This design was run with modified .lib files in place of the original ASAP7 PDK's. Gate delays, capacitances and power were changed (see the excerpt below), so these are not the results of the original ASAP7. The PDK's .lef, .gds and wire RC files are unchanged.

`src/rtl/elastic_pipeline_pkg.sv`:
```
// Shared types and helpers for the elastic pipeline.
// Popcount and saturating add used by the top level.
package elastic_pipeline_pkg;

  localparam int MAX_DEPTH = 16;
  localparam int PC_W = $clog2(MAX_DEPTH + 1);

  function automatic logic [PC_W-1:0] popcount(
    input logic [MAX_DEPTH-1:0] v
  );
    logic [PC_W-1:0] c;
    c = '0;
    for (int i = 0; i < MAX_DEPTH; i++)
      c = c + PC_W'(v[i]);
    return c;
  endfunction

  function automatic logic [31:0] sat_add(
    input logic [31:0] a,
    input logic [31:0] b,
    input logic [31:0] max
  );
    logic [32:0] s;
    s = {1'b0, a} + {1'b0, b};
    return (s > {1'b0, max}) ? max : s[31:0];
  endfunction

endpackage

```
`src/rtl/elastic_pipeline_if.sv`:
```
// Valid/ready bundle for both ends of the pipeline.
// The pipeline is the slave; its environment is the master.
interface elastic_pipeline_if #(
  parameter int WIDTH = 32
);
  logic             in_valid;
  logic [WIDTH-1:0] in_data;
  logic             in_ready;
  logic             out_valid;
  logic [WIDTH-1:0] out_data;
  logic             out_ready;

  modport master (
    output in_valid, in_data, out_ready,
    input  in_ready, out_valid, out_data
  );

  modport slave (
    input  in_valid, in_data, out_ready,
    output in_ready, out_valid, out_data
  );
endinterface

```
`src/rtl/elastic_pipeline_stage.sv`:
```
// One pipeline register: valid bit plus payload.
// Flush beats load; payload only moves when valid data arrives.
module pipe_stage #(
  parameter int WIDTH = 32
) (
  input  logic             clk,
  input  logic             rst_n,
  input  logic             i_load,
  input  logic             i_flush,
  input  logic             i_src_v,
  input  logic [WIDTH-1:0] i_src_d,
  output logic             o_v,
  output logic [WIDTH-1:0] o_d
);

  logic             r_v;
  logic [WIDTH-1:0] r_d;

  always_ff @(posedge clk or negedge rst_n) begin
    if (!rst_n) begin
      r_v <= 1'b0;
      r_d <= '0;
    end else if (i_flush) begin
      r_v <= 1'b0;
    end else if (i_load) begin
      r_v <= i_src_v;
      if (i_src_v)
        r_d <= i_src_d;
    end
  end

  assign o_v = r_v;
  assign o_d = r_d;

endmodule

```
`src/rtl/elastic_pipeline.sv`:
```
// N-stage elastic pipeline with per-stage stall and flush.
// Ready chain runs back from out_ready and ignores flush.
module elastic_pipeline
  import elastic_pipeline_pkg::*;
#(
  parameter int WIDTH = 32,
  parameter int DEPTH = 5,
  parameter int CNT_W = 16
) (
  input  logic                       clk,
  input  logic                       reset,
  elastic_pipeline_if.slave          bus,
  input  logic [DEPTH-1:0]           stall,
  input  logic [DEPTH-1:0]           flush,
  output logic [DEPTH-1:0]           stage_valid,
  output logic [DEPTH*WIDTH-1:0]     stage_data,
  output logic [$clog2(DEPTH+1)-1:0] occupancy,
  output logic [CNT_W-1:0]           kill_cnt
);

  localparam int OCC_W = $clog2(DEPTH + 1);
  localparam logic [31:0] CNT_MAX =
    (CNT_W >= 32) ? 32'hFFFF_FFFF
                  : ((32'd1 << CNT_W) - 32'd1);

  logic [DEPTH-1:0]            w_v;
  logic [DEPTH-1:0][WIDTH-1:0] w_d;
  logic [DEPTH:0]              w_rdy;
  logic [DEPTH-1:0]            w_src;
  logic [DEPTH-1:0]            w_up_v;
  logic [DEPTH-1:0][WIDTH-1:0] w_up_d;
  logic [CNT_W-1:0]            r_kill;
  logic [PC_W-1:0]             w_nkill;

  always_comb begin
    w_rdy = '0;
    w_rdy[DEPTH] = bus.out_ready;
    for (int i = DEPTH - 1; i >= 0; i--)
      w_rdy[i] = !stall[i] &&
                 (!w_v[i] || w_rdy[i+1]);
  end

  assign w_src = w_v & ~stall & ~flush;

  for (genvar g = 0; g < DEPTH; g++) begin : g_stage
    if (g == 0) begin : g_head
      assign w_up_v[g] = bus.in_valid;
      assign w_up_d[g] = bus.in_data;
    end else begin : g_body
      assign w_up_v[g] = w_src[g-1];
      assign w_up_d[g] = w_d[g-1];
    end

    pipe_stage #(
      .WIDTH (WIDTH)
    ) u_stage (
      .clk     (clk),
      .rst_n   (reset),
      .i_load  (w_rdy[g]),
      .i_flush (flush[g]),
      .i_src_v (w_up_v[g]),
      .i_src_d (w_up_d[g]),
      .o_v     (w_v[g]),
      .o_d     (w_d[g])
    );
  end

  assign w_nkill = popcount(MAX_DEPTH'(flush & w_v));

  always_ff @(posedge clk or negedge reset) begin
    if (!reset)
      r_kill <= '0;
    else
      r_kill <= CNT_W'(sat_add(32'(r_kill),
                               32'(w_nkill),
                               CNT_MAX));
  end

  assign bus.in_ready  = w_rdy[0];
  assign bus.out_valid = w_src[DEPTH-1];
  assign bus.out_data  = w_d[DEPTH-1];
  assign stage_valid   = w_v;
  assign stage_data    = w_d;
  assign occupancy     = OCC_W'(popcount(MAX_DEPTH'(w_v)));
  assign kill_cnt      = r_kill;

endmodule

```
`src/flat_wrapper.sv`:
```
// flat-port wrapper written by rule: the top's interface ports become plain ports
module elastic_pipeline_flat import elastic_pipeline_pkg::*;
#(
  parameter int WIDTH = 32,
  parameter int DEPTH = 5,
  parameter int CNT_W = 16
)
  (clk, reset, stall, flush, stage_valid, stage_data, occupancy, kill_cnt, bus_in_valid, bus_in_data, bus_out_ready, bus_in_ready, bus_out_valid, bus_out_data);
  elastic_pipeline_if #(.WIDTH(WIDTH)) bus_i ();
  input  logic clk;
  input  logic reset;
  input  logic [DEPTH-1:0] stall;
  input  logic [DEPTH-1:0] flush;
  output logic [DEPTH-1:0] stage_valid;
  output logic [DEPTH*WIDTH-1:0] stage_data;
  output logic [$clog2(DEPTH+1)-1:0] occupancy;
  output logic [CNT_W-1:0] kill_cnt;
  input wire logic [$bits(bus_i.in_valid)-1:0] bus_in_valid;
  input wire logic [$bits(bus_i.in_data)-1:0] bus_in_data;
  input wire logic [$bits(bus_i.out_ready)-1:0] bus_out_ready;
  output wire logic [$bits(bus_i.in_ready)-1:0] bus_in_ready;
  output wire logic [$bits(bus_i.out_valid)-1:0] bus_out_valid;
  output wire logic [$bits(bus_i.out_data)-1:0] bus_out_data;
  assign bus_i.in_valid = bus_in_valid;
  assign bus_i.in_data = bus_in_data;
  assign bus_i.out_ready = bus_out_ready;
  assign bus_in_ready = bus_i.in_ready;
  assign bus_out_valid = bus_i.out_valid;
  assign bus_out_data = bus_i.out_data;
  elastic_pipeline #(.WIDTH(WIDTH), .DEPTH(DEPTH), .CNT_W(CNT_W)) u_core (.clk(clk), .reset(reset), .bus(bus_i), .stall(stall), .flush(flush), .stage_valid(stage_valid), .stage_data(stage_data), .occupancy(occupancy), .kill_cnt(kill_cnt));
endmodule
```
`config.mk`:
```
export PLATFORM = asap7
export DESIGN_NAME = elastic_pipeline_flat
export DESIGN_NICKNAME = d
export VERILOG_FILES = /design/src/rtl/elastic_pipeline_pkg.sv /design/src/rtl/elastic_pipeline_if.sv /design/src/rtl/elastic_pipeline_stage.sv /design/src/rtl/elastic_pipeline.sv /design/src/flat_wrapper.sv
export SDC_FILE = /design/constraint.sdc
export NUM_CORES = 1
export LEC_CHECK = 0
export ABC_AREA = 1
export BC_NLDM_LIB_FILES = /design/modified/asap7sc7p5t_AO_RVT_FF_nldm_211120.lib /design/modified/asap7sc7p5t_INVBUF_RVT_FF_nldm_220122.lib /design/modified/asap7sc7p5t_OA_RVT_FF_nldm_211120.lib /design/modified/asap7sc7p5t_SIMPLE_RVT_FF_nldm_211120.lib /design/modified/asap7sc7p5t_SEQ_RVT_FF_nldm_220123.lib
export BUFFER_PORTS_ARGS = -buffer_cell BUFx3_ASAP7_75t_R
export CORE_ASPECT_RATIO = 0.75
export CORE_MARGIN = 0.5
export CORE_UTILIZATION = 25
export CORNER = BC
export DETAILED_ROUTE_END_ITERATION = 8
export HOLD_SLACK_MARGIN = 8.0
export SLEW_MARGIN = 20
export SYNTH_ARGS = -nofsm -noshare
export SYNTH_HDL_FRONTEND = slang
export SYNTH_SLANG_ARGS = --single-unit
```
`constraint.sdc`:
```
# times in ps, capacitances in fF
create_clock -name clk -period 350 [get_ports clk]
set_input_delay 0 -clock clk [delete_from_list [all_inputs] [get_ports clk]]
set_output_delay 0 -clock clk [all_outputs]
set_load 5 [all_outputs]
```
`asap7_excerpts/config.mk`:
```
# From asap7/config.mk (excerpt)
# The design's config.mk overrides what is set with ?=.
export DONT_USE_CELLS          = *x1p*_ASAP7* *xp*_ASAP7*
export DONT_USE_CELLS          += SDF* ICG*
export IO_PLACER_H             ?= M4
export IO_PLACER_V             ?= M5
export PLACE_DENSITY ?= 0.60
export MIN_ROUTING_LAYER       ?= M2
export MIN_CLK_ROUTING_LAYER   ?= M4
export MAX_ROUTING_LAYER       ?= M7
```
`asap7_excerpts/tech.lef`:
```
# From asap7/lef/asap7_tech_1x_201209.lef (excerpt)
LAYER M1
  TYPE ROUTING ;
  DIRECTION VERTICAL ;
  PITCH 0.036 ;
  WIDTH 0.018 ;
END M1
LAYER M2
  TYPE ROUTING ;
  DIRECTION HORIZONTAL ;
  WIDTH 0.018 ;
  PITCH 0.045 0.036 ;
END M2
LAYER M3
  TYPE ROUTING ;
  DIRECTION VERTICAL ;
  PITCH 0.036 ;
  WIDTH 0.018 ;
END M3
LAYER M4
  TYPE ROUTING ;
  DIRECTION HORIZONTAL ;
  PITCH 0.048 ;
  WIDTH 0.024 ;
END M4
LAYER M5
  TYPE ROUTING ;
  DIRECTION VERTICAL ;
  PITCH 0.048 ;
  WIDTH 0.024 ;
END M5
LAYER M6
  TYPE ROUTING ;
  DIRECTION HORIZONTAL ;
  PITCH 0.064 ;
  WIDTH 0.032 ;
END M6
LAYER M7
  TYPE ROUTING ;
  DIRECTION VERTICAL ;
  PITCH 0.064 ;
  WIDTH 0.032 ;
  TYPE ROUTING ;
  DIRECTION VERTICAL ;
END M7
# From asap7/lef/asap7sc7p5t_28_R_1x_220121a.lef (excerpt)
SITE asap7sc7p5t
  CLASS CORE ;
  SIZE 0.054 BY 0.270 ;
END asap7sc7p5t
```
`asap7_excerpts/setRC.tcl`:
```
# From asap7/setRC.tcl (excerpt)
# Resistance in kohm and capacitance in fF, per um of wire. Final timing uses extracted values instead.
set_layer_rc -layer M2 -resistance 4.62311E-02 -capacitance 1.84542E-01
set_layer_rc -layer M3 -resistance 3.63251E-02 -capacitance 1.53955E-01
set_layer_rc -layer M4 -resistance 2.03083E-02 -capacitance 1.89434E-01
set_layer_rc -layer M5 -resistance 1.93005E-02 -capacitance 1.71593E-01
set_layer_rc -layer M6 -resistance 1.18619E-02 -capacitance 1.76146E-01
set_layer_rc -layer M7 -resistance 1.25311E-02 -capacitance 1.47030E-01
set_wire_rc -signal -resistance 3.23151E-02 -capacitance 1.73323E-01
set_wire_rc -clock -resistance 5.13971E-02 -capacitance 1.44549E-01
```
`asap7_excerpts/modified/cells.lib`:
```
/* Modified .lib (not the original ASAP7 values) */
/* Excerpt of the modified library that the flow read. Cells: for some kinds of gate, the type with
   the most total area after synthesis of run 1. It also covers part of the worst setup path after
   synthesis of run 1. Some of that path's arcs have their delay table, with only the index points
   near the path's slews and loads. Where several tables fit an arc's edges, the slowest sets its
   delay; tables that set no delay on this path are left out. The other tables are samples, cut to
   their first index points. All files have the units and conditions of the first. Other cells,
   attributes and tables are omitted. */
/* /design/modified/asap7sc7p5t_AO_RVT_FF_nldm_211120.lib (modified) */
library (asap7sc7p5t_AO_RVT_FF_nldm_211120) {
  delay_model : table_lookup;
  capacitive_load_unit (1,ff);
  leakage_power_unit : "1pW";
  time_unit : "1ps";
  voltage_unit : "1V";
  nom_voltage : 0.77;
  lu_table_template (delay_template_7x7_x1) {
    variable_1 : input_net_transition;
    variable_2 : total_output_net_capacitance;
  }
  power_lut_template (power_template_7x7_x1) {
    variable_1 : input_transition_time;
    variable_2 : total_output_net_capacitance;
  }
  cell (AO21x1_ASAP7_75t_R) {
    area : 0.08748;
    leakage_power () {
      value : 92.6771;
    }
    pin (Y) {
      direction : output;
      function : "(A1 * A2) + (B)";
      max_capacitance : 46.08;
      timing () {
        related_pin : "B";
        timing_sense : positive_unate;
        timing_type : combinational;
        when : "(!A1 * A2)";
        cell_fall (delay_template_7x7_x1) {
          index_1 ("5, 10, 20");
          index_2 ("0.72, 1.44");
          values ( \
            "17.5335, 20.0876", \
            "18.8378, 21.3939", \
            "21.2815, 23.863" \
          );
        }
      }
      internal_power () {
        related_pin : "B";
        when : "(!A1 * !A2)";
        rise_power (power_template_7x7_x1) {
          index_1 ("5, 10");
          index_2 ("0.72, 1.44");
          values ( \
            "0.23667, 0.247804", \
            "0.225306, 0.234468" \
          );
        }
      }
    }
    pin (A1) {
      direction : input;
      capacitance : 0.533207;
      rise_capacitance : 0.533207;
      fall_capacitance : 0.525973;
    }
    pin (A2) {
      direction : input;
      capacitance : 0.545389;
      rise_capacitance : 0.545389;
      fall_capacitance : 0.545241;
    }
    pin (B) {
      direction : input;
      capacitance : 0.545638;
      rise_capacitance : 0.539063;
      fall_capacitance : 0.545638;
    }
  }
}
/* /design/modified/asap7sc7p5t_INVBUF_RVT_FF_nldm_220122.lib (modified) */
library (asap7sc7p5t_INVBUF_RVT_FF_nldm_211120) {
  lu_table_template (delay_template_7x7_x1) {
    variable_1 : input_net_transition;
    variable_2 : total_output_net_capacitance;
  }
  cell (BUFx12f_ASAP7_75t_R) {
    area : 0.26244;
    pin (Y) {
      direction : output;
      function : "A";
      max_capacitance : 368.64;
      timing () {
        related_pin : "A";
        timing_sense : positive_unate;
        timing_type : combinational;
        cell_fall (delay_template_7x7_x1) {
          index_1 ("10, 20, 40, 80");
          index_2 ("5.76, 11.52, 23.04");
          values ( \
            "11.638, 13.1065, 15.5733", \
            "14.1663, 15.6462, 18.1276", \
            "17.8284, 19.3841, 21.9477", \
            "22.988, 24.6332, 27.3399" \
          );
        }
      }
    }
    pin (A) {
      direction : input;
      capacitance : 2.5237;
      rise_capacitance : 2.5237;
      fall_capacitance : 2.519;
    }
  }
  cell (BUFx2_ASAP7_75t_R) {
    area : 0.0729;
    leakage_power () {
      value : 93.0671;
    }
    pin (Y) {
      direction : output;
      function : "A";
      max_capacitance : 92.16;
    }
    pin (A) {
      direction : input;
      capacitance : 0.559731;
      rise_capacitance : 0.559731;
      fall_capacitance : 0.559405;
    }
  }
  cell (INVx1_ASAP7_75t_R) {
    area : 0.04374;
    leakage_power () {
      value : 31.3116;
    }
    pin (Y) {
      direction : output;
      function : "!A";
      max_capacitance : 46.08;
    }
    pin (A) {
      direction : input;
      capacitance : 0.594833;
      rise_capacitance : 0.5948;
      fall_capacitance : 0.594833;
    }
  }
  cell (INVx2_ASAP7_75t_R) {
    area : 0.05832;
    pin (Y) {
      direction : output;
      function : "!A";
      max_capacitance : 92.16;
      timing () {
        related_pin : "A";
        timing_sense : negative_unate;
        timing_type : combinational;
        cell_rise (delay_template_7x7_x1) {
          index_1 ("10, 20, 40");
          index_2 ("1.44, 2.88, 5.76");
          values ( \
            "7.72126, 10.491, 15.1664", \
            "10.1585, 13.8534, 19.4818", \
            "13.5029, 18.3899, 26.0269" \
          );
        }
      }
    }
    pin (A) {
      direction : input;
      capacitance : 1.14879;
      rise_capacitance : 1.14796;
      fall_capacitance : 1.14879;
    }
  }
}
/* /design/modified/asap7sc7p5t_OA_RVT_FF_nldm_211120.lib (modified) */
library (asap7sc7p5t_OA_RVT_FF_nldm_211120) {
  lu_table_template (delay_template_7x7_x1) {
    variable_1 : input_net_transition;
    variable_2 : total_output_net_capacitance;
  }
  cell (OAI21x1_ASAP7_75t_R) {
    area : 0.11664;
    leakage_power () {
      value : 94.3218;
    }
    pin (Y) {
      direction : output;
      function : "(!A1 * !A2) + (!B)";
      max_capacitance : 46.08;
      timing () {
        related_pin : "A1";
        timing_sense : negative_unate;
        timing_type : combinational;
        cell_rise (delay_template_7x7_x1) {
          index_1 ("5, 10");
          index_2 ("0.72, 1.44");
          values ( \
            "8.76771, 10.971", \
            "10.4989, 12.6677" \
          );
        }
      }
    }
    pin (A1) {
      direction : input;
      capacitance : 1.15247;
      rise_capacitance : 1.15247;
      fall_capacitance : 1.13918;
    }
    pin (A2) {
      direction : input;
      capacitance : 1.0034;
      rise_capacitance : 1.00218;
      fall_capacitance : 1.0034;
    }
    pin (B) {
      direction : input;
      capacitance : 1.28237;
      rise_capacitance : 1.28179;
      fall_capacitance : 1.28237;
    }
  }
}
/* /design/modified/asap7sc7p5t_SIMPLE_RVT_FF_nldm_211120.lib (modified) */
library (asap7sc7p5t_SIMPLE_RVT_FF_nldm_250407) {
  lu_table_template (delay_template_7x7) {
    variable_1 : input_net_transition;
    variable_2 : total_output_net_capacitance;
  }
  power_lut_template (power_template_7x7) {
    variable_1 : input_transition_time;
    variable_2 : total_output_net_capacitance;
  }
  cell (AND2x2_ASAP7_75t_R) {
    area : 0.08748;
    cell_leakage_power : 122.462;
    leakage_power () {
      value : 122.462;
    }
    pin (Y) {
      direction : output;
      function : "(A * B)";
      max_capacitance : 92.16;
      timing () {
        related_pin : "A";
        timing_sense : positive_unate;
        timing_type : combinational;
        cell_fall (delay_template_7x7) {
          index_1 ("20, 40");
          index_2 ("1.44, 2.88");
          values ( \
            "25.9586, 28.9158", \
            "32.8569, 35.9446" \
          );
        }
      }
    }
    pin (A) {
      direction : input;
      capacitance : 0.548561;
      rise_capacitance : 0.548561;
      fall_capacitance : 0.537609;
    }
    pin (B) {
      direction : input;
      capacitance : 0.559701;
      rise_capacitance : 0.558855;
      fall_capacitance : 0.559701;
    }
  }
  cell (FAx1_ASAP7_75t_R) {
    area : 0.20412;
    cell_leakage_power : 165.79;
    leakage_power () {
      value : 165.79;
    }
    pin (CON) {
      direction : output;
      function : "(!A * !B) + (!A * !CI) + (!B * !CI)";
      max_capacitance : 46.08;
      timing () {
        related_pin : "B";
        timing_sense : negative_unate;
        timing_type : combinational;
        when : "(A * !CI)";
        cell_fall (delay_template_7x7) {
          index_1 ("10, 20, 40");
          index_2 ("2.88, 5.76");
          values ( \
            "15.7784, 23.9042", \
            "17.8616, 26.023", \
            "22.0148, 30.2982" \
          );
        }
      }
    }
    pin (SN) {
      direction : output;
      function : "(A * B * !CI) + (A * !B * CI) + (!A * B * CI) + (!A * !B * !CI)";
      max_capacitance : 46.08;
    }
    pin (A) {
      direction : input;
      capacitance : 2.28847;
      rise_capacitance : 2.28847;
      fall_capacitance : 2.28637;
    }
    pin (B) {
      direction : input;
      capacitance : 2.51102;
      rise_capacitance : 2.50736;
      fall_capacitance : 2.51102;
    }
    pin (CI) {
      direction : input;
      capacitance : 1.84944;
      rise_capacitance : 1.84692;
      fall_capacitance : 1.84944;
    }
  }
  cell (NAND2x1_ASAP7_75t_R) {
    area : 0.08748;
    cell_leakage_power : 102.232;
    leakage_power () {
      value : 102.232;
    }
    pin (Y) {
      direction : output;
      function : "(!A) + (!B)";
      max_capacitance : 46.08;
      timing () {
        related_pin : "A";
        timing_sense : negative_unate;
        timing_type : combinational;
        cell_rise (delay_template_7x7) {
          index_1 ("5, 10");
          index_2 ("0.72, 1.44");
          values ( \
            "7.67739, 9.65963", \
            "9.30004, 11.2941" \
          );
        }
      }
    }
    pin (A) {
      direction : input;
      capacitance : 0.830815;
      rise_capacitance : 0.830815;
      fall_capacitance : 0.804889;
    }
    pin (B) {
      direction : input;
      capacitance : 0.832023;
      rise_capacitance : 0.830784;
      fall_capacitance : 0.832023;
    }
  }
  cell (NOR2x1_ASAP7_75t_R) {
    area : 0.08748;
    cell_leakage_power : 32.5698;
    leakage_power () {
      value : 32.5698;
    }
    pin (Y) {
      direction : output;
      function : "(!A * !B)";
      max_capacitance : 46.08;
      internal_power () {
        related_pin : "B";
        rise_power (power_template_7x7) {
          index_1 ("5, 10, 20");
          index_2 ("0.72, 1.44");
          values ( \
            "0.91496, 0.936105", \
            "0.891451, 0.908986", \
            "0.887296, 0.896194" \
          );
        }
      }
    }
    pin (A) {
      direction : input;
      capacitance : 0.91513;
      rise_capacitance : 0.88431;
      fall_capacitance : 0.91513;
    }
    pin (B) {
      direction : input;
      capacitance : 0.92752;
      rise_capacitance : 0.92752;
      fall_capacitance : 0.925873;
    }
  }
  cell (NOR3x2_ASAP7_75t_R) {
    area : 0.2916;
    pin (Y) {
      direction : output;
      function : "(!A * !B * !C)";
      max_capacitance : 92.16;
      timing () {
        related_pin : "C";
        timing_sense : negative_unate;
        timing_type : combinational;
        cell_fall (delay_template_7x7) {
          index_1 ("40, 80");
          index_2 ("2.88, 5.76");
          values ( \
            "18.4455, 22.4637", \
            "24.3419, 29.4985" \
          );
        }
      }
    }
    pin (A) {
      direction : input;
      capacitance : 2.43639;
      rise_capacitance : 2.43639;
      fall_capacitance : 2.42756;
    }
    pin (B) {
      direction : input;
      capacitance : 2.38177;
      rise_capacitance : 2.29848;
      fall_capacitance : 2.38177;
    }
    pin (C) {
      direction : input;
      capacitance : 2.21078;
      rise_capacitance : 2.12093;
      fall_capacitance : 2.21078;
    }
  }
  cell (OR4x1_ASAP7_75t_R) {
    area : 0.10206;
    cell_leakage_power : 88.7771;
    leakage_power () {
      value : 88.7771;
    }
    pin (Y) {
      direction : output;
      function : "(A) + (B) + (C) + (D)";
      max_capacitance : 46.08;
      timing () {
        related_pin : "A";
        timing_sense : positive_unate;
        timing_type : combinational;
        cell_rise (delay_template_7x7) {
          index_1 ("5, 10, 20");
          index_2 ("0.72, 1.44");
          values ( \
            "11.076, 13.3629", \
            "12.6586, 14.9482", \
            "14.8401, 17.1754" \
          );
        }
      }
    }
    pin (A) {
      direction : input;
      capacitance : 0.492698;
      rise_capacitance : 0.492698;
      fall_capacitance : 0.491535;
    }
    pin (B) {
      direction : input;
      capacitance : 0.460234;
      rise_capacitance : 0.451608;
      fall_capacitance : 0.460234;
    }
    pin (C) {
      direction : input;
      capacitance : 0.459251;
      rise_capacitance : 0.44975;
      fall_capacitance : 0.459251;
    }
    pin (D) {
      direction : input;
      capacitance : 0.472832;
      rise_capacitance : 0.462503;
      fall_capacitance : 0.472832;
    }
  }
  cell (TIEHIx1_ASAP7_75t_R) {
    area : 0.04374;
    cell_leakage_power : 1.18484;
    leakage_power () {
      value : 1.18484;
    }
    pin (H) {
      direction : output;
      function : "1";
    }
  }
  cell (XNOR2x2_ASAP7_75t_R) {
    area : 0.16038;
    pin (Y) {
      direction : output;
      function : "(A * B) + (!A * !B)";
      max_capacitance : 92.16;
      timing () {
        related_pin : "B";
        timing_sense : non_unate;
        timing_type : combinational;
        cell_rise (delay_template_7x7) {
          index_1 ("5, 10, 20");
          index_2 ("1.44, 2.88");
          values ( \
            "18.0496, 20.0726", \
            "19.3557, 21.3725", \
            "21.7002, 23.7158" \
          );
        }
      }
    }
    pin (A) {
      direction : input;
      capacitance : 1.01731;
      rise_capacitance : 1.01128;
      fall_capacitance : 1.01731;
    }
    pin (B) {
      direction : input;
      capacitance : 0.95348;
      rise_capacitance : 0.95348;
      fall_capacitance : 0.863124;
    }
  }
  cell (XOR2x2_ASAP7_75t_R) {
    area : 0.16038;
    cell_leakage_power : 123.022;
    leakage_power () {
      value : 123.022;
    }
    pin (Y) {
      direction : output;
      function : "(A * !B) + (!A * B)";
      max_capacitance : 92.16;
    }
    pin (A) {
      direction : input;
      capacitance : 0.936076;
      rise_capacitance : 0.863596;
      fall_capacitance : 0.936076;
    }
    pin (B) {
      direction : input;
      capacitance : 1.01684;
      rise_capacitance : 1.01684;
      fall_capacitance : 1.01069;
    }
  }
}
/* /design/modified/asap7sc7p5t_SEQ_RVT_FF_nldm_220123.lib (modified) */
library (asap7sc7p5t_SEQ_RVT_FF_nldm_220123) {
  lu_table_template (delay_template_7x7) {
    variable_1 : input_net_transition;
    variable_2 : total_output_net_capacitance;
  }
  power_lut_template (passive_power_template_7x1) {
    variable_1 : input_transition_time;
  }
  cell (DFFASRHQNx1_ASAP7_75t_R) {
    area : 0.37908;
    leakage_power () {
      value : 289.82;
    }
    pin (QN) {
      direction : output;
      function : "IQN";
      max_capacitance : 46.08;
      timing () {
        related_pin : "CLK";
        timing_sense : non_unate;
        timing_type : rising_edge;
        cell_rise (delay_template_7x7) {
          index_1 ("5, 10");
          index_2 ("2.88, 5.76");
          values ( \
            "59.734, 72.2186", \
            "61.7051, 74.1871" \
          );
        }
      }
    }
    pin (CLK) {
      direction : input;
      capacitance : 0.372332;
      rise_capacitance : 0.372332;
      fall_capacitance : 0.372189;
      internal_power () {
        when : "(!D * !RESETN * !SETN * !QN)";
        rise_power (passive_power_template_7x1) {
          index_1 ("5, 10, 20");
          values ( \
            "0.464955, 0.458227, 0.451711" \
          );
        }
      }
    }
    pin (D) {
      direction : input;
      capacitance : 0.461337;
      rise_capacitance : 0.461337;
      fall_capacitance : 0.459178;
    }
    pin (RESETN) {
      direction : input;
      capacitance : 0.594153;
      rise_capacitance : 0.594153;
      fall_capacitance : 0.592224;
    }
    pin (SETN) {
      direction : input;
      capacitance : 0.8617;
      rise_capacitance : 0.859961;
      fall_capacitance : 0.8617;
    }
    ff (IQN,IQNN) {
      clear : "!SETN";
      clocked_on : "CLK";
      next_state : "!D";
      preset : "!RESETN";
    }
  }
}
```
# results with the modified .lib
* The excerpt's cells in the synthesized netlist of run 1
Cells by type:
- DFFASRHQNx1 | count 181, area of all instances 68.613 um^2
- NOR2x1 | count 191, area of all instances 16.709 um^2
- AO21x1 | count 103, area of all instances 9.010 um^2
- INVx1 | count 188, area of all instances 8.223 um^2
- OAI21x1 | count 38, area of all instances 4.432 um^2
- BUFx2 | count 60, area of all instances 4.374 um^2
- NAND2x1 | count 49, area of all instances 4.287 um^2
- XOR2x2 | count 8, area of all instances 1.283 um^2
- NOR3x2 | count 3, area of all instances 0.875 um^2
- FAx1 | count 4, area of all instances 0.816 um^2
- AND2x2 | count 6, area of all instances 0.525 um^2
- OR4x1 | count 4, area of all instances 0.408 um^2
- XNOR2x2 | count 2, area of all instances 0.321 um^2
- INVx2 | count 5, area of all instances 0.292 um^2
- BUFx12f | count 1, area of all instances 0.262 um^2
- TIEHIx1 | count 1, area of all instances 0.044 um^2
- types not in the excerpt (15) | count 82, area of all instances 11.081 um^2
- all cells | count 926, area of all instances 131.555 um^2

* Slew, load and delay along the worst setup path after synthesis of run 1
No wires, ideal clock.
Launch: path type register to register, launch clock arrival 0.0 ps
Arcs:
- DFFASRHQNx1 | timing arc CLK to QN, edges rise to rise, input transition 0.0 ps, output load 5.14 fF, arc delay 67.5 ps
- NOR2x2 | timing arc A to Y, edges rise to fall, input transition 52.0 ps, output load 4.22 fF, arc delay 18.4 ps
- FAx1 | timing arc B to SN, edges fall to rise, input transition 21.1 ps, output load 2.72 fF, arc delay 37.2 ps
- NOR3x2 | timing arc C to Y, edges rise to fall, input transition 40.9 ps, output load 4.13 fF, arc delay 20.3 ps
- INVx2 | timing arc A to Y, edges fall to rise, input transition 23.0 ps, output load 2.30 fF, arc delay 13.0 ps
- NOR2x1 | timing arc B to Y, edges rise to fall, input transition 15.5 ps, output load 1.61 fF, arc delay 9.5 ps
- AO21x1 | timing arc B to Y, edges fall to fall, input transition 11.3 ps, output load 0.86 fF, arc delay 19.7 ps
- XNOR2x2 | timing arc B to Y, edges fall to rise, input transition 9.4 ps, output load 2.51 fF, arc delay 20.7 ps
- FAx1 | timing arc B to CON, edges rise to fall, input transition 10.7 ps, output load 3.30 fF, arc delay 17.1 ps
- AND2x2 | timing arc A to Y, edges fall to fall, input transition 31.8 ps, output load 1.77 fF, arc delay 30.7 ps
- NOR2x2 | timing arc A to Y, edges fall to rise, input transition 12.1 ps, output load 1.87 fF, arc delay 7.9 ps
- NOR2x2 | timing arc B to Y, edges rise to fall, input transition 12.8 ps, output load 5.41 fF, arc delay 11.5 ps
- NOR3x2 | timing arc A to Y, edges fall to rise, input transition 17.4 ps, output load 7.49 fF, arc delay 16.3 ps
- NAND2x2 | timing arc B to Y, edges rise to fall, input transition 26.1 ps, output load 6.29 fF, arc delay 15.5 ps
- BUFx12f | timing arc A to Y, edges fall to fall, input transition 20.9 ps, output load 10.09 fF, arc delay 15.4 ps
- NAND2x1 | timing arc A to Y, edges fall to rise, input transition 7.6 ps, output load 0.46 fF, arc delay 7.8 ps
End of the path: arrival 328.7 ps, data required time 330.9 ps, slack 2.2 ps

# results with the modified .lib
==> results of run 1 <==
-- cell type report --
type	instances	area [um2]	share of cell area, %
Clock inverter	7	0.554	0.287
Timing Repair Buffer	575	46.7	24.2
Tie cell	181	7.92	4.10
Multi-Input combinational cell	473	47.8	24.7
Clock buffer	24	7.55	3.91
Inverter	195	8.68	4.49
Sequential cell	181	68.6	35.5
Tap cell	183	5.34	2.76
-- cell usage in the layout, fill, tap and decap left out --
master / synthesis / final
BUFx2: 60 / 284
BUFx3: 6 / 283
NOR2x1: 191 / 191
INVx1: 188 / 188
DFFASRHQNx1: 181 / 181
TIEHIx1: 1 / 181
AO21x1: 103 / 103
NAND2x1: 49 / 49
OAI21x1: 38 / 38
NOR2x2: 35 / 35
BUFx16f: 0 / 16
XOR2x2: 8 / 8
INVx2: 5 / 7
BUFx6f: 9 / 7
AND2x2: 6 / 6
NAND3x1: 6 / 6
NOR3x1: 5 / 5
NAND2x2: 4 / 4
OR4x1: 4 / 4
AND3x1: 5 / 4
FAx1: 4 / 4
BUFx12: 0 / 4
INVx3: 1 / 3
NOR3x2: 3 / 3
BUFx24: 0 / 3
INVx4: 1 / 2
XNOR2x2: 2 / 2
AOI21x1: 2 / 2
OA21x2: 2 / 2
AO32x1: 2 / 2
AND4x1: 2 / 2
BUFx8: 0 / 2
INVx5: 0 / 2
AND2x4: 1 / 1
AOI211x1: 1 / 1
AND3x2: 0 / 1
-- sequential cells by signal, indices dropped and copies added (netlist names) --
name and cells:
u_core.g_stage.u_stage.o_d 160, u_core.g_stage.u_stage.o_v 5, u_core.kill_cnt 16
-- layer usage --
metal | part of all wire (%) | global-route usage (%) | up-vias
M7 | 0 | 0 | -
M3 | 48 | 14.3 | 561
M5 | 4.6 | 2.43 | 0
M1 | - | - | 3905
M2 | 40 | 16.8 | 5450
M6 | 0 | 0 | 0
M4 | 6.8 | 2.33 | 229
-- how the worst max path moves through the flow --
stage / slack, ps / start / endpoint / cells past startpoint
2_1_floorplan: 2 / u_core.g_stage[1].u_stage.o_v / u_core.kill_cnt[8] / 15
5_1_grt: 0.7 / u_core.g_stage[2].u_stage.o_v / u_core.kill_cnt[10] / 17
6_report: 12 / u_core.g_stage[2].u_stage.o_v / u_core.kill_cnt[10] / 17
3_5_place_dp: -13 / u_core.g_stage[2].u_stage.o_v / u_core.kill_cnt[13] / 14
3_3_place_gp: -7 / u_core.g_stage[2].u_stage.o_v / u_core.kill_cnt[13] / 14
4_1_cts: 0.03 / u_core.g_stage[2].u_stage.o_v / u_core.kill_cnt[13] / 15
-- critical path: stages, from the launching register on --
cell	delay, ps
DFFASRHQNx1	61
NOR2x1	17
FAx1	24
BUFx3	14
NOR3x2	12
INVx2	11
NOR2x1	10
AO21x1	16
XNOR2x2	25
FAx1	22
AND2x2	27
NOR2x2	9
NOR2x2	13
NOR3x2	13
BUFx6f	15
NAND2x1	8
NAND2x1	8
NAND3x1	9
-- per-stage QoR --
step | TNS, ps | instances | instance area (um2) | total power [mW] | setup slack [ps]
after floorplan | 0 | 1106 | 139 | 1.87 | 2.17
final | 0 | 1819 | 193 | 3.34 | 12.2
after global routing | 0 | 1819 | 193 | 3.43 | 0.690
after CTS | 0 | 1809 | 192 | 3.35 | 0.0303
after global placement | -23.2 | 1496 | 163 | 2.17 | -7.22
after detailed placement | -69.4 | 1496 | 163 | 2.17 | -13.5
-- where the power goes --
part	total [mW]	leakage (nW)	switching, mW	internal (mW)
clock	1.09	8.57	0.296	0.792
combinational	0.997	88.6	0.477	0.520
sequential	1.26	34.3	0.0767	1.18
total	3.34	131	0.849	2.49
-- logic make-up after synthesis --
| group | Yosys count |
|---|---|
| AND/OR/NAND/NOR | 311 |
| AO/OA/AOI/OAI | 148 |
| XOR/XNOR | 10 |
| other | 1 |
| flip-flops | 181 |
| adder cells (fa/ha/maj) | 4 |
| buffers and inverters | 271 |
-- what timing repair did --
action	in CTS	in global routing
hold buffers	281	4
endpoints found under the setup margin	14	12
setup buffers	1	6
endpoints found under the hold margin	219	3
pin swaps	2	1
==> key figures, run 1 <==
Outcome
  • Run status: completed

Placed design
  • GP Congestion: 0.547
  • DP Wirelength: 2300 um
  • I/O Buffers: 263

Synthesis
  • Compound-Gate Fraction of Synth Area: 10.9%
  • Synth Flop Type: DFFASRHQNx1
  • Post-Syn Instances: 926
  • XOR/XNOR share of the synthesized area: 1.22%
  • Count leader, synth: NOR2x1
  • Yosys top cell area share: 52.2%
  • Post-Syn Area: 132 um2
  • Yosys warns: 1
  • Post-synth top cells: 191 x NOR2x1, 188 x INVx1, 181 x DFFASRHQNx1, 103 x AO21x1, 60 x BUFx2
  • Ys async rst share: 100%
  • Sequential share of the synthesized area: 52.2%
  • Library cells used by synthesis: 31
  • Post-synthesis simple-gate area fraction: 23.6%
  • Adder-cell share of the synthesized area: 0.621%
  • Combinational family with the most area after synthesis: simple AND/OR/NAND/NOR gates
  • Synth top area cells: DFFASRHQNx1 52%, NOR2x1 13%, AO21x1 6.8%, INVx1 6.3%, NOR2x2 3.9%
  • Number of synthesized register bits: 181
  • Post-Syn Area per Cell: 0.142 um2
  • Yosys top cell by area: DFFASRHQNx1

Clock network
  • Htree depth: 4
  • Clock transition at the registers of the reported paths: 9 ps
  • Num CTS Buffers: 17
  • CTS Sinks: 181
  • CTS tree: built
  • Clock Latency Late Sink: 62 ps
  • Clock buffer depth: 2
  • Clk root buf: BUFx8

Timing
  • Slew Limit Fails: 0
  • Max Clk Rate: 2960 MHz
  • Hold Fails Final Rpt: 0
  • RSZ-0062 raised after global routing: no
  • Hold WS: 13.0 ps
  • Min Tclk post-route: 338 ps
  • Part of the cycle the worst path needs: 96.5%
  • Setup-failing EPs final: 0
  • Slew of the pin with the lowest slew margin: 179 ps
  • Final Skew: 19.2 ps
  • Worst slew margin: 43.9%

Global routing
  • GRT Overall Usage: 7.30%
  • First-pass GRT wire length: 5170 um
  • Largest net degree at the start of global routing: 66
  • Remaining global-route overflow: 0
  • Vias in the first global route: 9681

Final layout
  • Share of cells above drive strength 1: 41.3%
  • FILL cells: 2435
  • Antenna fix cells: 0
  • Util after Layout: 37.1%
  • Nets@finish: 1674
  • Syn-to-layout area delta: 46.8%

Worst setup path
  • Crit path max fanout: 4
  • Worst r2r dst: u_core.kill_cnt[10]
  • Worst reg2reg startpoint: u_core.g_stage[2].u_stage.o_v
  • Critical path type: reg2reg
  • Critical Path End Type: register
  • R2R depth: 17
  • Critical Path AT: 362 ps
  • Worst reg2reg setup slack: 12 ps
  • Critical path required time: 375 ps
  • Startpoint types: register

Route
  • DR WL/cell: 1.83 um
  • DR WL M4: 228 um
  • DRT Pass-1 Iters: 4
  • WL M3: 1620 um
  • Number of nets with antenna violations after routing: 0
  • Drt drc: 0
  • Wirelength, routed: 3340 um
  • Initial detailed-routing violation count: 159
  • M2 WL: 1340 um
  • DR vias/cell: 5.58
  • Via count: 10100

Job
  • Max Cap Viol: 0

Floorplanning
  • Core ar.: 520 um2
  • Die area: 574 um2
  • Floorplan die width: 27.5 um
  • Initial Utilization: 25.3%
  • Die height: 20.9 um
  • # rows: 73
  • IO Pins: 264

Min path
  • Hold Crit Class: in2reg
  • Worst Hold Depth: 9
  • Hold path endpoint: u_core.g_stage[0].u_stage.o_d[10]
  • Hold Crit Start: bus_in_data[10]

Power and ir drop
  • PD cells: 17300 nW/um2
  • LEAKAGE: 131 nW
  • Worst VDD drop: 5.46 mV
Note: power is estimated with default switching activity, not from simulation.
==> run 2, diff against run 1 <==
--- a/config.mk
+++ b/config.mk
@@ -6,14 +6,16 @@
 export NUM_CORES = 1
 export LEC_CHECK = 0
 export ABC_AREA = 1
+export ABC_CLOCK_PERIOD_IN_PS = 350
 export BC_NLDM_LIB_FILES = /design/modified/asap7sc7p5t_AO_RVT_FF_nldm_211120.lib /design/modified/asap7sc7p5t_INVBUF_RVT_FF_nldm_220122.lib /design/modified/asap7sc7p5t_OA_RVT_FF_nldm_211120.lib /design/modified/asap7sc7p5t_SIMPLE_RVT_FF_nldm_211120.lib /design/modified/asap7sc7p5t_SEQ_RVT_FF_nldm_220123.lib
 export BUFFER_PORTS_ARGS = -buffer_cell BUFx3_ASAP7_75t_R
 export CORE_ASPECT_RATIO = 0.75
 export CORE_MARGIN = 0.5
-export CORE_UTILIZATION = 25
+export CORE_UTILIZATION = 45
 export CORNER = BC
 export DETAILED_ROUTE_END_ITERATION = 8
 export HOLD_SLACK_MARGIN = 8.0
+export PLACE_DENSITY = 0.73
 export SLEW_MARGIN = 20
 export SYNTH_ARGS = -nofsm -noshare
 export SYNTH_HDL_FRONTEND = slang
# results with the modified .lib
==> key figures, run 2 (synthesized netlist as in run 1, its figures left out) <==
Min path
  • Worst Hold Depth: 9
  • Hold Crit Class: in2reg

Route
  • Drt drc: 0
  • Via count: 10200
  • Initial detailed-routing violation count: 194
  • DRT Pass-1 Iters: 6
  • DR vias/cell: 5.93
  • Wirelength, routed: 3110 um
  • Number of nets with antenna violations after routing: 0
  • DR WL/cell: 1.81 um

Timing
  • Min Tclk post-route: 335 ps
  • Hold Fails Final Rpt: 0
  • Slew of the pin with the lowest slew margin: 136 ps
  • Worst slew margin: 57.5%
  • Slew Limit Fails: 0
  • Setup ws final: 14.9 ps
  • Part of the cycle the worst path needs: 95.8%
  • Max Clk Rate: 2980 MHz
  • Setup-failing EPs final: 0
  • RSZ-0062 raised after global routing: no
  • Final Skew: 4.11 ps

Power and ir drop
  • LEAKAGE: 127 nW
  • Power share of the clock group: 24.6%
  • Switch Pwr: 809 uW
  • Sequential power share: 42.2%
  • Int Power: 2.17 mW
  • Switching share of total power: 27.1%
  • PD cells: 16000 nW/um2
  • Worst VDD drop: 5.97 mV
  • Total Power: 2.98 mW
  • Comb pwr share: 33.2%

Global routing
  • GRT Overall Usage: 11.7%
  • Vias in the first global route: 9666
  • First-pass GRT wire length: 4870 um
  • Largest net degree at the start of global routing: 73
  • Remaining global-route overflow: 0

Floorplanning
  • IO Pins: 264
  • # rows: 54
  • Floorplan die width: 20.7 um
  • Core ar.: 287 um2
  • Die height: 15.8 um
  • Die area: 328 um2
  • Initial Utilization: 45.9%

Placed design
  • Inst Count DP: 1418
  • DP Wirelength: 2030 um
  • Pre-CTS setup slack: -13.0 ps
  • Dpl cell area: 161 um2
  • GP Congestion: 0.579
  • I/O Buffers: 263

Final layout
  • Design area: 186 um2
  • Commonest non-fill, non-tap cell in the layout: BUFx3
  • Max FFs per register: 160
  • Syn-to-layout area delta: 41.7%
  • Final Non-Filler Cells: 1717
  • Area of the multi-input gates: 47.8 um2
  • Antenna fix cells: 0
  • FILL cells: 1435
  • Register area: 68.6 um2
  • Share of cells above drive strength 1: 40.3%
  • Nets@finish: 1646
  • Leading cell types in the layout, fill and taps excluded: 274 x BUFx3, 263 x BUFx2, 191 x NOR2x1
  • Util after Layout: 65.1%

Clock network
  • Num CTS Buffers: 17
  • CTS tree: built
  • Clk root buf: BUFx4
  • Htree depth: 4
  • CTS Sinks: 181
  • Clock transition at the registers of the reported paths: 10 ps
  • Clock buffer depth: 2
  • Clock Latency Late Sink: 52 ps

Worst setup path
  • Startpoint types: register
  • Critical Path End Type: register
  • Critical path type: reg2reg
  • R2R depth: 16
  • Critical Path AT: 366 ps
  • Crit path max fanout: 8
  • Critical path required time: 381 ps

Job
  • Max Cap Viol: 0

Outcome
  • Run status: completed
[run 2: cell types whose count changed in the layout (fill, tap and decap cells not counted), moves of 2 or more]
cell,change
BUFx2,-21
BUFx10,+16
BUFx16f,-14
BUFx3,-9
BUFx24,-2
BUFx8,-2
INVx3,+2
[run 2: worst paths after layout]
| path | slack (ps) | startpoint | end |
|---|---|---|---|
| worst max-delay path | 15 | u_core.g_stage[1].u_stage.o_v | u_core.kill_cnt[10] |
| worst min-delay path | 12 | bus_in_data[29] | u_core.g_stage[0].u_stage.o_d[29] |
| worst max register to register | 15 | u_core.g_stage[1].u_stage.o_v | u_core.kill_cnt[10] |
| worst min register to register | 47 | u_core.g_stage[2].u_stage.o_d[7] | u_core.g_stage[2].u_stage.o_d[7] |
| max in group asynchronous | 243 | reset | u_core.g_stage[3].u_stage.o_d[17] |
| min in group asynchronous | 20 | reset | u_core.g_stage[1].u_stage.o_d[17] |
[run 2: layout make-up]
cell class	instances	share of cell area [%]
sequential	181	36.8
tap	108	1.69
clock inverter	10	0.422
multi-input combinational	473	25.6
timing repair buffer	547	24.1
clock buffer	22	2.48
tie	181	4.25
inverter	195	4.65
[run 2: critical path, cell delays in order, from the launching register on]
cell and delay (ps):
DFFASRHQNx1 59, NOR2x2 16, FAx1 24, BUFx3 14, INVx1 8, NOR2x1 13
OA21x2 22, NOR2x1 10, AND2x4 22, FAx1 18, AND2x2 31, NOR2x2 8
NOR2x2 12, NOR3x2 17, NAND2x2 12, BUFx6f 14, NAND3x1 12
[run 2: power groups by stage]
| stage | clock [mW] | sequential (mW) | combinational [mW] |
|---|---|---|---|
| 5_1_grt | 0.760 | 1.26 | 1.02 |
| 3_5_place_dp | 0 | 1.28 | 0.888 |
| 4_1_cts | 0.737 | 1.26 | 0.983 |
| 6_report | 0.735 | 1.26 | 0.991 |
| 3_3_place_gp | 0 | 1.28 | 0.881 |
| 2_1_floorplan | 0 | 1.26 | 0.610 |
[run 2: per-layer routing]
metal	share of wire [%]	GRT usage, %	wire length, um
M2	37	27.6	1130
M3	48	23.1	1490
M4	10	3.04	322
M5	5.1	3.87	159
M6	0	0	0
M7	0	0	0
[run 2: what timing repair did]
| item | CTS | global route |
|---|---|---|
| setup endpoints to repair | 14 | 15 |
| resized for setup | 0 | 0 |
| hold buffers | 263 | 0 |
| setup buffers | 1 | 3 |
| pin swaps | 2 | 1 |
| hold endpoints to repair | 234 | 0 |
[run 2: through the flow]
step / hold slack (ps) / TNS (ps)
after detailed placement: -13.3 / -64.3
after global routing: 9.40 / 0
after CTS: 8.01 / 0
after global placement: 6.11 / -17.2
after floorplan: -21.8 / 0
final: 11.8 / 0
==> run 3, diff against run 2 <==
--- a/config.mk
+++ b/config.mk
@@ -6,7 +6,7 @@
 export NUM_CORES = 1
 export LEC_CHECK = 0
 export ABC_AREA = 1
-export ABC_CLOCK_PERIOD_IN_PS = 350
+export ABC_CLOCK_PERIOD_IN_PS = 410
 export BC_NLDM_LIB_FILES = /design/modified/asap7sc7p5t_AO_RVT_FF_nldm_211120.lib /design/modified/asap7sc7p5t_INVBUF_RVT_FF_nldm_220122.lib /design/modified/asap7sc7p5t_OA_RVT_FF_nldm_211120.lib /design/modified/asap7sc7p5t_SIMPLE_RVT_FF_nldm_211120.lib /design/modified/asap7sc7p5t_SEQ_RVT_FF_nldm_220123.lib
 export BUFFER_PORTS_ARGS = -buffer_cell BUFx3_ASAP7_75t_R
 export CORE_ASPECT_RATIO = 0.75
@@ -15,8 +15,10 @@
 export CORNER = BC
 export DETAILED_ROUTE_END_ITERATION = 8
 export HOLD_SLACK_MARGIN = 8.0
-export PLACE_DENSITY = 0.73
+export PLACE_DENSITY = 0.69
 export SLEW_MARGIN = 20
 export SYNTH_ARGS = -nofsm -noshare
 export SYNTH_HDL_FRONTEND = slang
+export SYNTH_HIERARCHICAL = 1
+export SYNTH_MINIMUM_KEEP_SIZE = 0
 export SYNTH_SLANG_ARGS = --single-unit
==> constraint.sdc (replaced) <==
# times in ps, capacitances in fF
create_clock -name clk -period 410 [get_ports clk]
set_input_delay 0 -clock clk [delete_from_list [all_inputs] [get_ports clk]]
set_output_delay 0 -clock clk [all_outputs]
set_load 5 [all_outputs]
# results with the modified .lib
==> key figures, run 3 <==
Outcome
  • Run status: completed

Timing
  • Fin Setup TNS: 0 ps
  • Setup-failing EPs final: 0
  • Slew Limit Fails: 0
  • Slew of the pin with the lowest slew margin: 149 ps
  • Worst slew margin: 53.6%
  • Min Tclk post-route: 361 ps
  • Final Skew: 3.94 ps
  • Max Clk Rate: 2770 MHz
  • Setup ws final: 49.0 ps
  • RSZ-0062 raised after global routing: no
  • Part of the cycle the worst path needs: 88.0%
  • Hold Fails Final Rpt: 0

Worst setup path
  • Worst reg2reg startpoint: u_core/g_stage[4].u_stage/o_v
  • Critical Path AT: 395 ps
  • Critical Path Most Common Cell: NOR2x1
  • CP cell instances: INVx1, AOI21x1, NOR2x1, NOR2x1, NOR2x1, NOR2x2, BUFx2, NOR2x1, NOR2x2, NOR2x1, NOR2x1, NAND2x2, BUFx3, NOR3x1, BUFx2, BUFx2, NOR2x1, BUFx2, BUFx2, BUFx2
  • Buffers & Inverters on Critical Path: 8
  • Critical path type: reg2reg
  • Critical path required time: 444 ps
  • Startpoint types: register
  • Critical Path End Type: register
  • Crit path max fanout: 33
  • Worst path slowest cell: DFFASRHQNx1
  • Worst stage delay on the critical path: 55 ps
  • Crit-path leading delay family: buffers and inverters
  • Critical path startpoint: u_core/g_stage[4].u_stage/o_v

Route
  • Drt drc: 0
  • DR WL/cell: 1.82 um
  • Via count: 11100
  • Number of nets with antenna violations after routing: 0
  • Initial detailed-routing violation count: 163
  • DR vias/cell: 5.85
  • DRT Pass-1 Iters: 4
  • Wirelength, routed: 3440 um

Job
  • Max Cap Viol: 0

Synthesis
  • Post-synth top cells: 351 x NOR2x1, 199 x INVx1, 181 x DFFASRHQNx1, 170 x NOR3x1, 69 x BUFx2
  • Ys async rst share: 100%
  • Number of synthesized register bits: 181
  • Library cells used by synthesis: 25
  • Post-Syn Instances: 1071
  • Yosys top cell area share: 45.1%
  • Yosys top cell by area: DFFASRHQNx1
  • Post-Syn Area per Cell: 0.142 um2
  • Post-Syn Area: 152 um2
  • Sequential share of the synthesized area: 45.1%
  • Synth top area cells: DFFASRHQNx1 45%, NOR2x1 20%, NOR3x1 18%, INVx1 5.7%, BUFx2 3.3%
  • Yosys warns: 38
  • Count leader, synth: NOR2x1
  • Synth Flop Type: DFFASRHQNx1

Final layout
  • Antenna fix cells: 0
  • Max FFs per register: 160
  • Commonest non-fill, non-tap cell in the layout: NOR2x1
  • Area of the multi-input gates: 67.7 um2
  • Register area: 68.6 um2
  • Leading cell types in the layout, fill and taps excluded: 351 x NOR2x1, 312 x BUFx2, 269 x BUFx3
  • Design area: 208 um2
  • Share of cells above drive strength 1: 36.5%
  • Nets@finish: 1811
  • Syn-to-layout area delta: 37.0%
  • FILL cells: 1659

Min path
  • Hold Crit Class: in2reg
  • Hold Crit Start: flush[2]

Power and ir drop
  • Int Power: 1.62 mW
  • LEAKAGE: 107 nW
  • Worst VDD drop: 3.56 mV
  • Switch Pwr: 682 uW
  • PD cells: 11000 nW/um2
  • Power share of the clock group: 26.9%
  • Sequential power share: 37.3%
  • Switching share of total power: 29.6%
  • Comb pwr share: 35.8%

Placed design
  • GP Congestion: 0.541
  • DP Wirelength: 2220 um
  • Dpl cell area: 180 um2
  • I/O Buffers: 263
  • Pre-CTS setup slack: 83.0 ps

Clock network
  • Clk root buf: BUFx4
  • Cts repair resizes: 0
  • CTS tree: built
  • Clock transition at the registers of the reported paths: 10 ps
  • CTS Sinks: 181
  • Clock Latency Late Sink: 53 ps
  • Htree depth: 4
  • Num CTS Buffers: 17
  • Clock buffer depth: 2

Floorplanning
  • IO Pins: 264
  • Die area: 376 um2
  • Initial Utilization: 45.9%
  • Floorplan die width: 22.2 um
  • Core ar.: 331 um2
  • Die height: 16.9 um
  • # rows: 58

Global routing
  • Grt M2 use: 28.0%
  • Largest net degree at the start of global routing: 68
  • Routing usage on M4: 2.89%
  • First-pass GRT wire length: 5390 um
  • M3 Usage GRT: 22.4%
  • Vias in the first global route: 10300
  • GRT Overall Usage: 11.4%
  • GRT Max-Usage Layer: M2
  • Remaining global-route overflow: 0
-- run 3: cell count changes after synthesis, sizes merged, moves of 7 or more --
cell | before | now
INV | 195 | 202
AO21 | 103 | 2
NOR3 | 8 | 171
NOR2 | 226 | 360
NAND2 | 53 | 23
BUF | 76 | 85
OAI21 | 38 | 8
-- run 3: timing repair --
item / in CTS / in global routing
endpoints found under the hold margin: 347 / 0
hold buffers: 309 / 0
setup buffers: 0 / 0
-- run 3: worst register-to-register path, stage delays in order, from the launching register on --
cell and delay (ps):
DFFASRHQNx1 55, INVx1 25, AOI21x1 23, NOR2x1 11
NOR2x1 13, NOR2x1 13, NOR2x2 9, BUFx2 13
NOR2x1 9, NOR2x2 10, NOR2x1 8, NOR2x1 13
NAND2x2 14, BUFx3 39, NOR3x1 27, BUFx2 15
BUFx2 11, NOR2x1 6, BUFx2 11, BUFx2 10
BUFx2 10
-- run 3: worst paths after layout --
check | depth (start not counted) | slack, ps | endpoint
max | 20 | 49 | u_core/g_stage[0].u_stage/o_d[16]
min | 6 | 8 | u_core/g_stage[2].u_stage/o_d[22]
max reg2reg | 20 | 49 | u_core/g_stage[0].u_stage/o_d[16]
min reg2reg | 3 | 57 | u_core/g_stage[4].u_stage/o_d[13]
max in group asynchronous | 9 | 324 | u_core/g_stage[3].u_stage/o_d[11]
min in group asynchronous | 8 | 15 | u_core/g_stage[1].u_stage/o_d[17]
-- run 3: area by class of cell --
type                       instances  area share, %
tap                              116           1.62
multi-input combinational        597           32.5
inverter                         202           4.28
timing repair buffer             580           22.3
clock buffer                      25           2.27
tie                              181           3.80
clock inverter                     7          0.259
sequential                       181           32.9
-- run 3: kinds of logic after synthesis --
group           Yosys count  synth area share, %
xor+xnor                  9                0.949
flops                   181                 45.1
fa+ha+maj                 5                0.671
simple gates            566                 41.6
buf+inv                 287                 10.2
compound gates           17                 1.27
other cells               6                0.173
-- run 3: through the flow --
stage | util (%) | hold slack, ps | std cells | power [mW]
2_1_floorplan | - | -21.8 | 1246 | 1.34
3_3_place_gp | 54.3 | 10.1 | 1547 | 1.56
3_5_place_dp | 54.4 | 1.22 | 1548 | 1.57
4_1_cts | 62.8 | 8.03 | 1889 | 2.30
5_1_grt | 62.8 | 8.04 | 1889 | 2.36
6_report | 62.8 | 7.82 | 1889 | 2.30
-- run 3: power by group through the flow --
stage | Clock, mW | Combinational (mW) | Sequential [mW]
3_3_place_gp | 0 | 0.690 | 0.869
3_5_place_dp | 0 | 0.695 | 0.870
4_1_cts | 0.625 | 0.817 | 0.857
6_report | 0.618 | 0.824 | 0.858
5_1_grt | 0.645 | 0.851 | 0.861
2_1_floorplan | 0 | 0.479 | 0.863
-- run 3: layer usage --
metal  wire length [um]  up-vias  part of all wire, %
M3                 1640      644                   48
M6                    0        0                    0
M5                  134        2                  3.9
M1                    -     4315                    -
M7                    0        -                    0
M4                  279      178                  8.1
M2                 1380     5913                   40
